===== src/rtl/stage_ex_mc_pkg.sv =====
// Shared types for the LC-3b style execute stage.
// Holds the execute-op / ALU-op / operand-select encodings, the control
// bundle handed over by the ID/EX register, and the stage FSM encoding.
// No ports: this file is imported by the execute stage and its multiplier.

package stage_ex_mc_pkg;

   // Width of the instruction word the immediate fields are cut from.
   localparam int IR_W = 16;

   typedef enum logic [1:0] {
      EX_ALU = 2'd0,
      EX_PC  = 2'd1,
      EX_MUL = 2'd2
   } lc3b_ex_op_t;

   typedef enum logic [2:0] {
      ALU_ADD   = 3'd0,
      ALU_AND   = 3'd1,
      ALU_NOT   = 3'd2,
      ALU_PASSB = 3'd3,
      ALU_SLL   = 3'd4,
      ALU_SRL   = 3'd5,
      ALU_SRA   = 3'd6
   } lc3b_alu_op_t;

   typedef enum logic [2:0] {
      B_SR2   = 3'd0,
      B_IMM5  = 3'd1,
      B_IMM4  = 3'd2,
      B_OFF6  = 3'd3,
      B_OFF6W = 3'd4
   } lc3b_alu_b_sel_t;

   typedef enum logic {
      PCA_OFF9  = 1'b0,
      PCA_OFF11 = 1'b1
   } lc3b_pc_adder_sel_t;

   typedef struct packed {
      lc3b_ex_op_t        ex_op;
      lc3b_alu_op_t       alu_op;
      lc3b_alu_b_sel_t    alu_b_sel;
      lc3b_pc_adder_sel_t pc_adder_sel;
   } lc3b_ex_ctrl_t;

   typedef enum logic [1:0] {
      IDLE = 2'd0,
      MUL  = 2'd1,
      DONE = 2'd2
   } lc3b_ex_state_t;

endpackage


===== src/rtl/stage_ex_mc_mul_iter.sv =====
// Iterative shift-and-add multiplier, MUL_BITS multiplier bits per cycle.
// Ports:
//   clk, rst_n   clock / asynchronous active-low reset
//   start        load operands, clear accumulator, arm the step counter
//   a, b         multiplicand / multiplier, sampled only on start
//   done         high during the cycle whose edge retires the final step
//   product      accumulator = low WIDTH bits of a*b once the last step retired
// The caller owns sequencing; this block only counts its steps down to zero
// and then sits idle until the next start.

module mul_iter
   import stage_ex_mc_pkg::*;
#(
   parameter int WIDTH    = 16,
   parameter int MUL_BITS = 1
) (
   input  logic             clk,
   input  logic             rst_n,
   input  logic             start,
   input  logic [WIDTH-1:0] a,
   input  logic [WIDTH-1:0] b,
   output logic             done,
   output logic [WIDTH-1:0] product
);

   localparam int STEPS = WIDTH / MUL_BITS;
   localparam int CNT_W = $clog2(STEPS + 1);

   logic [WIDTH-1:0] a_q, a_d;
   logic [WIDTH-1:0] b_q, b_d;
   logic [WIDTH-1:0] acc_q, acc_d;
   logic [CNT_W-1:0] cnt_q, cnt_d;
   logic [WIDTH-1:0] partial;

   // The multiplicand is pre-shifted each step instead of shifting the
   // partial product, so the running shift amount never has to be stored.
   always_comb begin
      partial = '0;
      for (int j = 0; j < MUL_BITS; j++) begin
         if (b_q[j]) begin
            partial = partial + (a_q << j);
         end
      end
   end

   // Start always wins so a new multiply can abandon a flushed one that is
   // still counting down.
   always_comb begin
      a_d   = a_q;
      b_d   = b_q;
      acc_d = acc_q;
      cnt_d = cnt_q;
      if (start) begin
         a_d   = a;
         b_d   = b;
         acc_d = '0;
         cnt_d = CNT_W'(STEPS);
      end else if (cnt_q != '0) begin
         acc_d = acc_q + partial;
         a_d   = a_q << MUL_BITS;
         b_d   = b_q >> MUL_BITS;
         cnt_d = cnt_q - CNT_W'(1);
      end
   end

   always_ff @(posedge clk or negedge rst_n) begin
      if (!rst_n) begin
         a_q   <= '0;
         b_q   <= '0;
         acc_q <= '0;
         cnt_q <= '0;
      end else begin
         a_q   <= a_d;
         b_q   <= b_d;
         acc_q <= acc_d;
         cnt_q <= cnt_d;
      end
   end

   assign done    = (cnt_q == CNT_W'(1));
   assign product = acc_q;

endmodule


===== src/rtl/stage_ex_mc.sv =====
// Execute stage with EX/MEM output register and an iterative multiplier.
// Ports:
//   clk, rst_n             clock / asynchronous active-low reset
//   valid_in               ID/EX holds a valid instruction
//   flush                  squash in-flight MUL and the output register
//   stall_in               MEM cannot accept; output register holds
//   ctrl                   ex_op / alu_op / alu_b_sel / pc_adder_sel
//   ir                     instruction word (immediate / offset fields)
//   pc                     incremented PC
//   sr1, sr2               register file operands
//   fwd_a_sel, fwd_b_sel   forwarding selects (0 = register file)
//   fwd_data               forwarded values, slot i-1 holds select i
//   busy                   stage cannot accept this cycle
//   valid_out              output register holds a valid result
//   alu_out                ALU result, PC (EX_PC ops) or MUL low word
//   pcn_out                PC + offset9/offset11 (non-MUL ops)
//   sr2_out                forwarded operand B, used as store data
// MUL ops leave pcn_out/sr2_out at their previous values.

module stage_ex_mc
   import stage_ex_mc_pkg::*;
#(
   parameter int WIDTH    = 16,
   parameter int NUM_FWD  = 3,
   parameter int MUL_BITS = 1
) (
   input  logic                         clk,
   input  logic                         rst_n,
   input  logic                         valid_in,
   input  logic                         flush,
   input  logic                         stall_in,
   input  lc3b_ex_ctrl_t                ctrl,
   input  logic [IR_W-1:0]              ir,
   input  logic [WIDTH-1:0]             pc,
   input  logic [WIDTH-1:0]             sr1,
   input  logic [WIDTH-1:0]             sr2,
   input  logic [$clog2(NUM_FWD)-1:0]   fwd_a_sel,
   input  logic [$clog2(NUM_FWD)-1:0]   fwd_b_sel,
   input  logic [(NUM_FWD-1)*WIDTH-1:0] fwd_data,
   output logic                         busy,
   output logic                         valid_out,
   output logic [WIDTH-1:0]             alu_out,
   output logic [WIDTH-1:0]             pcn_out,
   output logic [WIDTH-1:0]             sr2_out
);

   localparam int SEL_W = $clog2(NUM_FWD);

   lc3b_ex_state_t   state_q, state_d;
   logic             valid_q, valid_d;
   logic [WIDTH-1:0] alu_out_q, alu_out_d;
   logic [WIDTH-1:0] pcn_q, pcn_d;
   logic [WIDTH-1:0] sr2_q, sr2_d;

   logic [WIDTH-1:0] opnd_a, opnd_b, alu_b, alu_res, pcn_sum;
   logic [WIDTH-1:0] imm4, imm5, off6, off6w, off9, off11;
   logic             mul_start, mul_done;
   logic [WIDTH-1:0] mul_product;
   logic             unused_ir_bits;

   // Select values beyond the last forwarding slot fall back to the
   // register file rather than reading past fwd_data.
   always_comb begin
      opnd_a = sr1;
      opnd_b = sr2;
      for (int i = 1; i < NUM_FWD; i++) begin
         if (fwd_a_sel == SEL_W'(i)) begin
            opnd_a = fwd_data[(i-1)*WIDTH +: WIDTH];
         end
         if (fwd_b_sel == SEL_W'(i)) begin
            opnd_b = fwd_data[(i-1)*WIDTH +: WIDTH];
         end
      end
   end

   // Word offsets are pre-doubled so the PC adder and address ALU see byte offsets.
   assign imm4  = {{(WIDTH-4){1'b0}},   ir[3:0]};
   assign imm5  = {{(WIDTH-5){ir[4]}},  ir[4:0]};
   assign off6  = {{(WIDTH-6){ir[5]}},  ir[5:0]};
   assign off6w = {{(WIDTH-7){ir[5]}},  ir[5:0],  1'b0};
   assign off9  = {{(WIDTH-10){ir[8]}}, ir[8:0],  1'b0};
   assign off11 = {{(WIDTH-12){ir[10]}}, ir[10:0], 1'b0};

   assign unused_ir_bits = ^ir[IR_W-1:11];

   assign pcn_sum = pc + ((ctrl.pc_adder_sel == PCA_OFF11) ? off11 : off9);

   // Shift ops use only the low four bits of operand B as the amount.
   always_comb begin
      alu_b = opnd_b;
      case (ctrl.alu_b_sel)
         B_IMM5:  alu_b = imm5;
         B_IMM4:  alu_b = imm4;
         B_OFF6:  alu_b = off6;
         B_OFF6W: alu_b = off6w;
         default: alu_b = opnd_b;
      endcase

      alu_res = '0;
      case (ctrl.alu_op)
         ALU_ADD:   alu_res = opnd_a + alu_b;
         ALU_AND:   alu_res = opnd_a & alu_b;
         ALU_NOT:   alu_res = ~opnd_a;
         ALU_PASSB: alu_res = alu_b;
         ALU_SLL:   alu_res = opnd_a << alu_b[3:0];
         ALU_SRL:   alu_res = opnd_a >> alu_b[3:0];
         ALU_SRA:   alu_res = $signed(opnd_a) >>> alu_b[3:0];
         default:   alu_res = '0;
      endcase
   end

   mul_iter #(
      .WIDTH    (WIDTH),
      .MUL_BITS (MUL_BITS)
   ) u_mul_iter (
      .clk     (clk),
      .rst_n   (rst_n),
      .start   (mul_start),
      .a       (opnd_a),
      .b       (opnd_b),
      .done    (mul_done),
      .product (mul_product)
   );

   // Flush beats stall, stall freezes the output register but lets a running
   // multiply keep stepping (it parks in DONE). Unstalled edges that produce
   // nothing clear valid_out. In IDLE with no stall busy is low, so valid_in
   // alone means accept.
   always_comb begin
      state_d   = state_q;
      valid_d   = valid_q;
      alu_out_d = alu_out_q;
      pcn_d     = pcn_q;
      sr2_d     = sr2_q;
      mul_start = 1'b0;
      if (flush) begin
         state_d = IDLE;
         valid_d = 1'b0;
      end else if (stall_in) begin
         if (state_q == MUL && mul_done) begin
            state_d = DONE;
         end
      end else begin
         case (state_q)
            IDLE: begin
               valid_d = 1'b0;
               if (valid_in) begin
                  if (ctrl.ex_op == EX_MUL) begin
                     mul_start = 1'b1;
                     state_d   = MUL;
                  end else begin
                     valid_d   = 1'b1;
                     alu_out_d = (ctrl.ex_op == EX_PC) ? pc : alu_res;
                     pcn_d     = pcn_sum;
                     sr2_d     = opnd_b;
                  end
               end
            end
            MUL: begin
               valid_d = 1'b0;
               if (mul_done) begin
                  state_d = DONE;
               end
            end
            DONE: begin
               valid_d   = 1'b1;
               alu_out_d = mul_product;
               state_d   = IDLE;
            end
            default: begin
               state_d = IDLE;
               valid_d = 1'b0;
            end
         endcase
      end
   end

   always_ff @(posedge clk or negedge rst_n) begin
      if (!rst_n) begin
         state_q   <= IDLE;
         valid_q   <= 1'b0;
         alu_out_q <= '0;
         pcn_q     <= '0;
         sr2_q     <= '0;
      end else begin
         state_q   <= state_d;
         valid_q   <= valid_d;
         alu_out_q <= alu_out_d;
         pcn_q     <= pcn_d;
         sr2_q     <= sr2_d;
      end
   end

   assign busy      = (state_q != IDLE) || (valid_q && stall_in);
   assign valid_out = valid_q;
   assign alu_out   = alu_out_q;
   assign pcn_out   = pcn_q;
   assign sr2_out   = sr2_q;

endmodule


===== config.mk =====
export PLATFORM = ihp-sg13g2
export DESIGN_NAME = stage_ex_mc
export DESIGN_NICKNAME = d
export VERILOG_FILES = /design/src/rtl/stage_ex_mc_pkg.sv /design/src/rtl/stage_ex_mc_mul_iter.sv /design/src/rtl/stage_ex_mc.sv
export SDC_FILE = /design/constraint.sdc
export NUM_CORES = 1
export LEC_CHECK = 0
export ABC_AREA = 0
export BUFFER_PORTS_ARGS = -buffer_cell sg13g2_buf_2
export CAP_MARGIN = 15
export CELL_PAD_IN_SITES_DETAIL_PLACEMENT = 1
export CELL_PAD_IN_SITES_GLOBAL_PLACEMENT = 2
export CORE_UTILIZATION = 37
export DETAILED_ROUTE_END_ITERATION = 8
export GPL_TIMING_DRIVEN = 0
export PLACE_DENSITY = 0.87
export SLEW_MARGIN = 15
export SYNTH_ARGS = -nofsm -noshare
export SYNTH_HDL_FRONTEND = slang
export SYNTH_SLANG_ARGS = --single-unit

===== constraint.sdc =====
create_clock -name clk -period 3 [get_ports clk]
set_input_delay 0.3 -clock clk [delete_from_list [all_inputs] [get_ports clk]]
set_output_delay 0.3 -clock clk [all_outputs]
set_load 0.02 [all_outputs]

==> results.sh, run 1 <==
export IMPL_synth_distinct_cells=34
export IMPL_cts_buffers=17
export IMPL_violations="fanout limit"
export IMPL_top_usage_layer="Metal2"
export IMPL_power_density_nw_per_um2=286
export IMPL_path_buf_inv=8
export IMPL_initial_utilization_pct=37.5
export IMPL_grt_pass1_vias=11900
export IMPL_grt_pass1_wl_um=87300
export IMPL_dpl_cell_count=1673
export IMPL_fin_skew_ps=8.00
export IMPL_ys_ff_latch=104
export IMPL_crit_type="in2reg"
export IMPL_fp_dieW_um=260
export IMPL_ir_drop_mv=5.53
export IMPL_yosysSeqAreaShare_pct=27.1
export IMPL_core_sq_um=50200
export IMPL_finalWirelength_um=58200
export IMPL_grtUsagemetal2_pct=26.7
export IMPL_stdcell_count=1699
export IMPL_dr_pass1_iters=4
export IMPL_fillers=3736
export IMPL_layout_nets=1807
export IMPL_drv_fanout=1
export IMPL_die_h_um=260
export IMPL_setup_violations=0
export IMPL_grt_max_degree=17
export IMPL_crit_slowest_cell="a221oi_1"
export IMPL_hp_class="in2reg"
export IMPL_endpoint_kind="flop"
export IMPL_final_area_sq_um=21700
export IMPL_ys_warn_count=1
export IMPL_regToRegSetupSlack_ps=910
export IMPL_dpl_instance_area_sq_um=20900
export IMPL_rsz0062_at_grt="no"
export IMPL_ctsLongestPathBuffers=2
export IMPL_avgSynthCellArea_sq_um=13.3
export IMPL_period_share_pct=95.3
export IMPL_insertion_delay_ps=300
export IMPL_grtUsagemetal4_pct=0.203
export IMPL_grt_ovfl_total=0
export IMPL_finalSetupTns_ps=0
export IMPL_num_rows=59
export IMPL_route_detailed_drc=0
export IMPL_relSlewSlack_pct=85.1
export IMPL_netlist_instances=1419
export IMPL_use_metal3_pct=18.2
export IMPL_outcome="finished, violations left"
export IMPL_area_delta_synth_final_pct=15.4
export IMPL_crit_family="buffers and inverters"
export IMPL_hold_viol=0
export IMPL_period_minus_slack_ps=2860
export IMPL_slew_violations=0
export IMPL_fmax_mhz=350
export IMPL_ant_nets=0
export IMPL_cp_common_cell="buf_4"
export IMPL_port_buffers=138
export IMPL_drt_iter0_drc=616
export IMPL_path_max_fanout=8
export IMPL_cp_required_ps=3190
export IMPL_vias_per_cell=6.65
export IMPL_cp_data_arrival_time_ps=3050
export IMPL_cpPeakStageDelay_ps=320
export IMPL_grt_use_total_pct=11.1
export IMPL_crit_chain="buf_4 -> buf_4 -> buf_2 -> buf_4 -> buf_2 -> buf_4 -> buf_1 -> nand2b_1 -> o21ai_1 -> a21oi_2 -> buf_1 -> mux2_1 -> mux2_1 -> mux4_1 -> a221oi_1 -> nor2_1 -> a21oi_1 -> nor2_1 -> a21oi_1 -> o21ai_1"
export IMPL_avgRoutedWirePerCell_um=34.3
export IMPL_synthesis_nets=1533
export IMPL_ios=164
export IMPL_finalWeightedCongestion=0.565
export IMPL_cts_hold_buf=0
export IMPL_netlist_area_sq_um=18800
export IMPL_start_kind="input port"
export IMPL_worst_slew_pin_transition_ps=373
export IMPL_n_antenna_cell=0
export IMPL_dieArea_sq_um=67800
export IMPL_taps=0
export IMPL_synth_main_ff_cell="dfrbpq_1"
export IMPL_drive_above_1_share_pct=12.1
export IMPL_final_cell_mix="buf_1 (219), o21ai_1 (174), buf_2 (170)"
export IMPL_hpwl_um=48200
export IMPL_cts_sinks=104
export IMPL_antenna_found_initial=0
export IMPL_vias=11300
export IMPL_cts_htree_levels=4
export IMPL_maxCapViolations=0
export IMPL_layout_commonest_cell="buf_1"
export IMPL_tritoncts="done"
export IMPL_path_clk_slew_ps=30
export IMPL_p_leak_nw=1730
export IMPL_root_buffer="buf_8"
==> layer usage <==
layer   vias up  wire length, um  part of all wire, %
Metal1     5577                -                    -
Metal2     5420            28800                   50
Metal3      288            26900                   46
Metal4       12             2210                  3.8
Metal5        -              282                 0.48
==> power breakdown <==
part | internal, mW | switching, mW
registers | 2.45 | 0.188
logic | 0.950 | 1.37
clock network | 0.807 | 0.445
total | 4.20 | 2.00
==> cell families (layout without fill, tap and decap cells) <==
group,Yosys count,in the layout,synth area share [%]
and+or+nand+nor,527,527,23.5
AOI/OAI and AO/OA,393,393,20.7
buffers and inverters,185,465,7.81
muxes,145,145,15.9
DFF,104,104,27.1
xor gates and xnor gates,65,65,5.02
==> worst register-to-register path, delay by kind of cell, from the launching register on <==
| family | cells | stage delay [ps] |
|---|---|---|
| DFF | 1 | 250 |
| buffers and inverters | 1 | 120 |
| and+or+nand+nor | 2 | 250 |
| AOI/OAI and AO/OA | 10 | 1360 |
==> metrics by stage <==
step	utilization (%)	power (mW)	hold slack (ps)	worst slack (ps)
final	43.2	6.21	163	142
after global routing	43.2	6.54	132	9.26
after CTS	43.2	6.22	119	23.9
after detailed placement	41.6	4.95	275	-340
after global placement	39.9	4.79	272	223
after floorplan	-	4.10	262	805
==> worst paths after layout <==
kind / from / to / cells past startpoint
max: fwd_a_sel[1] / alu_out[0]$_DFFE_PN0P_ / 20
max in group asynchronous: rst_n / u_mul_iter.a_q[0]$_DFFE_PN0P_ / 5
min: flush / state_q[1]$_DFFE_PN0P_ / 2
min in group asynchronous: rst_n / sr2_out[3]$_DFFE_PN0P_ / 2
min reg2reg: pcn_out[6]$_DFFE_PN0P_ / pcn_out[6]$_DFFE_PN0P_ / 2
max reg2reg: u_mul_iter.a_q[0]$_DFFE_PN0P_ / u_mul_iter.product[15]$_DFFE_PN0P_ / 13
==> Yosys cell counts (all sizes together), types with 18 or more instances <==
cell type | count | share of area (%)
a21o | 30 | 2.0
a21oi | 132 | 6.5
a221oi | 26 | 2.0
a22oi | 31 | 1.8
and2 | 49 | 2.4
buf | 145 | 6.6
dfrbpq | 104 | 27
inv | 40 | 1.2
mux2 | 127 | 12
mux4 | 18 | 3.6
nand2 | 162 | 6.3
nand2b | 37 | 1.8
nand3 | 33 | 1.6
nor2 | 122 | 4.7
nor2b | 20 | 1.0
nor3 | 37 | 1.9
o21ai | 174 | 8.4
or2 | 25 | 1.2
xnor2 | 50 | 3.9
==> timing repair <==
item / 4_1_cts / 5_1_grt
setup endpoints to repair: 0 / 13
resized for setup: 0 / 5
setup buffers: 0 / 1
==> registers in the layout, indices dropped and copies added, names as in the netlist <==
signal and cells:
alu_out 16, pcn_out 16, sr2_out 16, state_q 2, u_mul_iter.a_q 16, u_mul_iter.b_q 16
u_mul_iter.cnt_q 5, u_mul_iter.product 16, valid_out 1
==> layout make-up <==
type / instances / area (sq um) / share of cell area [%]
Buffer: 145 / 1250 / 5.76
Timing Repair Buffer: 255 / 2110 / 9.73
Clock inverter: 8 / 43.5 / 0.201
Inverter: 40 / 218 / 1.00
Clock buffer: 17 / 749 / 3.45
Multi-Input combinational cell: 1130 / 12200 / 56.4
Sequential cell: 104 / 5090 / 23.5
No activity file was read; power rests on OpenSTA's default activity.
==> run 2: changes to the inputs <==
Settings changed: CORE_UTILIZATION 37 to 34, PLACE_DENSITY 0.87 to 0.84.
Clock period 3 ns to 2.4 ns, I/O delays scaled along.
==> results.sh, run 2 (synthesis results as in run 1) <==
export IMPL_wl_metal3_um=28200
export IMPL_worst_slew_pin_transition_ps=392
export IMPL_ant_nets=0
export IMPL_fmax_mhz=425
export IMPL_dpl_instance_area_sq_um=20900
export IMPL_hold_path_depth=2
export IMPL_setup_ws_ps=44.5
export IMPL_hpwl_um=48400
export IMPL_cp_data_arrival_time_ps=2540
export IMPL_p_leak_nw=1950
export IMPL_p_sw_mw=2.52
export IMPL_finalWirelength_um=58600
export IMPL_path_max_fanout=8
export IMPL_violations="fanout limit"
export IMPL_endpoint_kind="flop"
export IMPL_p_clk_share_pct=20.2
export IMPL_dieArea_sq_um=73000
export IMPL_hp_class="in2reg"
export IMPL_ctsLongestPathBuffers=2
export IMPL_initial_utilization_pct=34.7
export IMPL_dr_pass1_iters=5
export IMPL_cts_hold_buf=0
export IMPL_grt_use_total_pct=10.4
export IMPL_ios=164
export IMPL_relSlewSlack_pct=84.4
export IMPL_hold_viol=0
export IMPL_drv_fanout=1
export IMPL_antenna_found_initial=0
export IMPL_finalSetupTns_ps=0
export IMPL_cts_sinks=104
export IMPL_finalWeightedCongestion=0.574
export IMPL_stdcell_count=1719
export IMPL_drive_above_1_share_pct=14.8
export IMPL_die_h_um=270
export IMPL_layout_commonest_cell="buf_1"
export IMPL_ir_drop_mv=7.41
export IMPL_drt_iter0_drc=635
export IMPL_cts_htree_levels=4
export IMPL_dpl_cell_count=1673
export IMPL_power_share_combinational_pct=37.6
export IMPL_regToRegSetupSlack_ps=350
export IMPL_vias=11300
export IMPL_root_buffer="buf_8"
export IMPL_multi_input_area_sq_um=12300
export IMPL_insertion_delay_ps=310
export IMPL_fillers=4020
export IMPL_regToRegEndpoint="u_mul_iter.product[15]$_DFFE_PN0P_"
export IMPL_intPower_mw=5.29
export IMPL_p_sw_share_pct=32.3
export IMPL_period_share_pct=98.1
export IMPL_critPathLaunch="ctrl[3]"
export IMPL_period_minus_slack_ps=2360
export IMPL_fin_skew_ps=16.4
export IMPL_crit_type="in2reg"
export IMPL_num_rows=61
export IMPL_tritoncts="done"
export IMPL_layout_nets=1827
export IMPL_grt_max_degree=17
export IMPL_min_to="state_q[1]$_DFFE_PN0P_"
export IMPL_n_antenna_cell=0
export IMPL_core_sq_um=54100
export IMPL_power_density_nw_per_um2=353
export IMPL_cts_buffers=17
export IMPL_min_delay_start="flush"
export IMPL_grt_pass1_wl_um=87400
export IMPL_area_delta_synth_final_pct=17.7
export IMPL_route_detailed_drc=0
export IMPL_cp_required_ps=2590
export IMPL_slew_violations=0
export IMPL_start_kind="input port"
export IMPL_p_total_mw=7.82
export IMPL_vias_per_cell=6.58
export IMPL_final_area_sq_um=22100
export IMPL_taps=0
export IMPL_avgRoutedWirePerCell_um=34.1
export IMPL_pwr_share_seq_pct=42.2
export IMPL_pre_cts_slack_ps=-837
export IMPL_path_clk_slew_ps=30
export IMPL_final_cell_mix="buf_1 (213), buf_2 (189), o21ai_1 (174)"
export IMPL_outcome="finished, violations left"
export IMPL_grt_pass1_vias=12000
export IMPL_setup_violations=0
export IMPL_grt_ovfl_total=0
export IMPL_wl_metal2_um=28200
export IMPL_metal4WireLength_um=2070
export IMPL_maxCapViolations=0
export IMPL_port_buffers=138
export IMPL_fp_dieW_um=270
export IMPL_seq_area_sq_um=5090
export IMPL_reg2regPathDepth=13
export IMPL_r2r_start="u_mul_iter.a_q[0]$_DFFE_PN0P_"
[run 2: critical path, cell delays in order]
cell and delay, ps:
buf_2 80, buf_4 100, buf_2 110, buf_2 110, buf_2 120, nand3b_1 90, nand3_1 60, buf_1 170
and2_1 170, buf_1 140, buf_2 180, buf_1 140, buf_2 160, mux2_1 190, a221oi_1 140, o21ai_1 150
a22oi_1 130, o21ai_1 70
[run 2: final cells by class]
cell class	count	area share, %
multi-input cells	1130	55.7
flip-flops and latches	104	23.0
repair buffers	275	11.0
plain buffers	145	5.66
clock buffers	17	3.39
inverters	40	1.01
clock inverters	8	0.197
[run 2: worst max path at each step]
| stage | to | slack, ps | cells after the start |
|---|---|---|---|
| final | alu_out[8]$_DFFE_PN0P_ | 40 | 18 |
| after global routing | alu_out[13]$_DFFE_PN0P_ | -10 | 18 |
| after CTS | alu_out[14]$_DFFE_PN0P_ | -4 | 18 |
| after detailed placement | alu_out[14]$_DFFE_PN0P_ | -840 | 18 |
| after global placement | alu_out[0]$_DFFE_PN0P_ | -300 | 14 |
| after floorplan | alu_out[5]$_DFFE_PN0P_ | 260 | 14 |
[run 2: what timing repair did]
action                                  in CTS  in global routing
setup buffers                                3                 18
endpoints found under the hold margin        0                  0
pin swaps                                    7                 17
endpoints found under the setup margin      16                 19
gates resized for setup                     32                 36
[run 2: power groups by stage]
stage / clock network [mW] / registers (mW) / logic [mW]
final: 1.58 / 3.30 / 2.94
after global routing: 1.68 / 3.34 / 3.23
after CTS: 1.61 / 3.30 / 2.89
after detailed placement: 0 / 3.32 / 2.86
after global placement: 0 / 3.32 / 2.69
after floorplan: 0 / 3.35 / 1.78
[run 2: routing by layer]
metal / track usage [%] / part of all wire, %
Metal2: 23.8 / 48
Metal4: 0.165 / 3.5
Metal3: 17.9 / 48
Metal5: 0.0898 / 0.22
[run 2: metrics by stage]
step,hold slack [ps],utilization (%)
detailed placement,276,38.6
global route,75.7,40.9
floorplan,262,-
CTS,73.4,40.3
finish,103,40.9
global placement,270,37.1
==> run 3: changes to the inputs <==
Settings changed: REMOVE_ABC_BUFFERS from default to 1.
==> results.sh, run 3 (synthesis results as in run 1) <==
export IMPL_outcome="finished, violations left"
export IMPL_violations="fanout limit"
export IMPL_dieArea_sq_um=73000
export IMPL_cp_required_ps=2580
export IMPL_drt_iter0_drc=757
export IMPL_cts_htree_levels=4
export IMPL_die_h_um=270
export IMPL_use_metal3_pct=16.2
export IMPL_finalWeightedCongestion=0.562
export IMPL_pre_cts_slack_ps=-962
export IMPL_layout_nets=1765
export IMPL_power_density_nw_per_um2=358
export IMPL_vias_per_cell=6.81
export IMPL_path_max_fanout=8
export IMPL_initial_utilization_pct=34.7
export IMPL_ios=164
export IMPL_grt_ovfl_total=0
export IMPL_taps=0
export IMPL_grt_pass1_wl_um=85600
export IMPL_holdWs_ps=111
export IMPL_relSlewSlack_pct=85.1
export IMPL_root_buffer="buf_8"
export IMPL_layout_commonest_cell="buf_2"
export IMPL_grt_max_degree=17
export IMPL_cp_data_arrival_time_ps=2560
export IMPL_rsz0062_at_grt="yes"
export IMPL_final_core_util_pct=40.0
export IMPL_finalSetupTns_ps=0
export IMPL_drive_above_1_share_pct=15.9
export IMPL_insertion_delay_ps=310
export IMPL_period_share_pct=99.2
export IMPL_avgRoutedWirePerCell_um=34.9
export IMPL_cts_buffers=17
export IMPL_top_usage_layer="Metal2"
export IMPL_endpoint_kind="flop"
export IMPL_final_cell_mix="buf_2 (189), o21ai_1 (174), nand2_1 (161)"
export IMPL_cts_hold_buf=0
export IMPL_ctsLongestPathBuffers=2
export IMPL_path_clk_slew_ps=30
export IMPL_cts_sinks=104
export IMPL_drv_fanout=1
export IMPL_ant_nets=0
export IMPL_ir_drop_mv=4.36
export IMPL_n_antenna_cell=0
export IMPL_dr_pass1_iters=5
export IMPL_setup_ws_ps=18.7
export IMPL_grt_pass1_vias=11400
export IMPL_route_detailed_drc=0
export IMPL_finalWirelength_um=57800
export IMPL_slew_violations=0
export IMPL_fmax_mhz=420
export IMPL_hp_class="in2reg"
export IMPL_crit_type="in2reg"
export IMPL_p_leak_nw=1980
export IMPL_grt_use_total_pct=10.2
export IMPL_antenna_found_initial=0
export IMPL_hpwl_um=47100
export IMPL_grtUsagemetal4_pct=0.282
export IMPL_period_minus_slack_ps=2380
export IMPL_grtUsagemetal2_pct=25.2
export IMPL_worst_slew_pin_transition_ps=373
export IMPL_setup_violations=0
export IMPL_core_sq_um=54100
export IMPL_area_delta_synth_final_pct=15.1
export IMPL_port_buffers=158
export IMPL_tritoncts="done"
export IMPL_start_kind="input port"
export IMPL_hold_viol=0
export IMPL_num_rows=61
export IMPL_vias=11300
export IMPL_fp_dieW_um=270
export IMPL_maxCapViolations=0
export IMPL_fin_skew_ps=16.0
-- run 3: changes by cell type in the layout (fill, tap and decap cells not counted), moves of 3 or more --
cell / before / now
buf_16: 20 / 16
buf_8: 5 / 9
buf_4: 10 / 16
a21oi_1: 122 / 119
a21oi_2: 10 / 13
buf_1: 213 / 145
-- run 3: repair_timing --
item / in CTS / in global routing
endpoints found under the setup margin: 16 / 20
gates resized for setup: 46 / 56
setup buffers: 12 / 22
gates cloned: 0 / 0
pin swaps: 14 / 24
-- run 3: worst paths after layout --
check,slack (ps),endpoint,startpoint,depth (start not counted)
max,20,alu_out[15]$_DFFE_PN0P_,fwd_b_sel[1],16
min,110,state_q[1]$_DFFE_PN0P_,flush,2
max reg2reg,190,u_mul_iter.product[14]$_DFFE_PN0P_,u_mul_iter.cnt_q[0]$_DFFE_PN0P_,12
min reg2reg,280,pcn_out[8]$_DFFE_PN0P_,pcn_out[8]$_DFFE_PN0P_,2
max in group asynchronous,1020,u_mul_iter.b_q[8]$_DFFE_PN0P_,rst_n,6
min in group asynchronous,550,u_mul_iter.cnt_q[2]$_DFFE_PN0P_,rst_n,3
-- run 3: area by class of cell --
cell class / instances / area, sq um
fill: 4015 / 32500
inverter: 40 / 225
clock buffer: 17 / 749
multi-input combinational: 1130 / 12400
timing repair buffer: 358 / 3190
clock inverter: 8 / 43.5
sequential: 104 / 5090
-- run 3: critical path, cell delays in order --
cell and delay, ps:
buf_2 90, buf_4 140, mux2_1 180, mux2_2 200
a22oi_1 200, buf_8 140, nand2b_2 120, nand4_1 180
a221oi_1 210, nand3b_1 170, nor2b_2 160, a221oi_1 90
buf_2 110, nor2_1 90, mux2_1 180, o21ai_1 80
-- run 3: where the power goes --
part / switching, mW / internal (mW)
Clock: 0.583 / 1.01
Combinational: 1.60 / 1.18
Sequential: 0.301 / 3.06
Total: 2.49 / 5.25
-- run 3: per-layer routing --
metal / up-vias / wire length (um)
Metal5: - / 54
Metal2: 5424 / 29500
Metal3: 346 / 25900
Metal4: 9 / 2330
Metal1: 5503 / -
-- run 3: per-stage QoR --
stage	cells	power [mW]	cell area (sq um)
2_1_floorplan	1274	5.00	17600
3_3_place_gp	1432	5.85	19000
3_5_place_dp	1603	6.04	20200
4_1_cts	1637	7.69	21300
5_1_grt	1657	8.15	21700
6_report	1657	7.74	21700
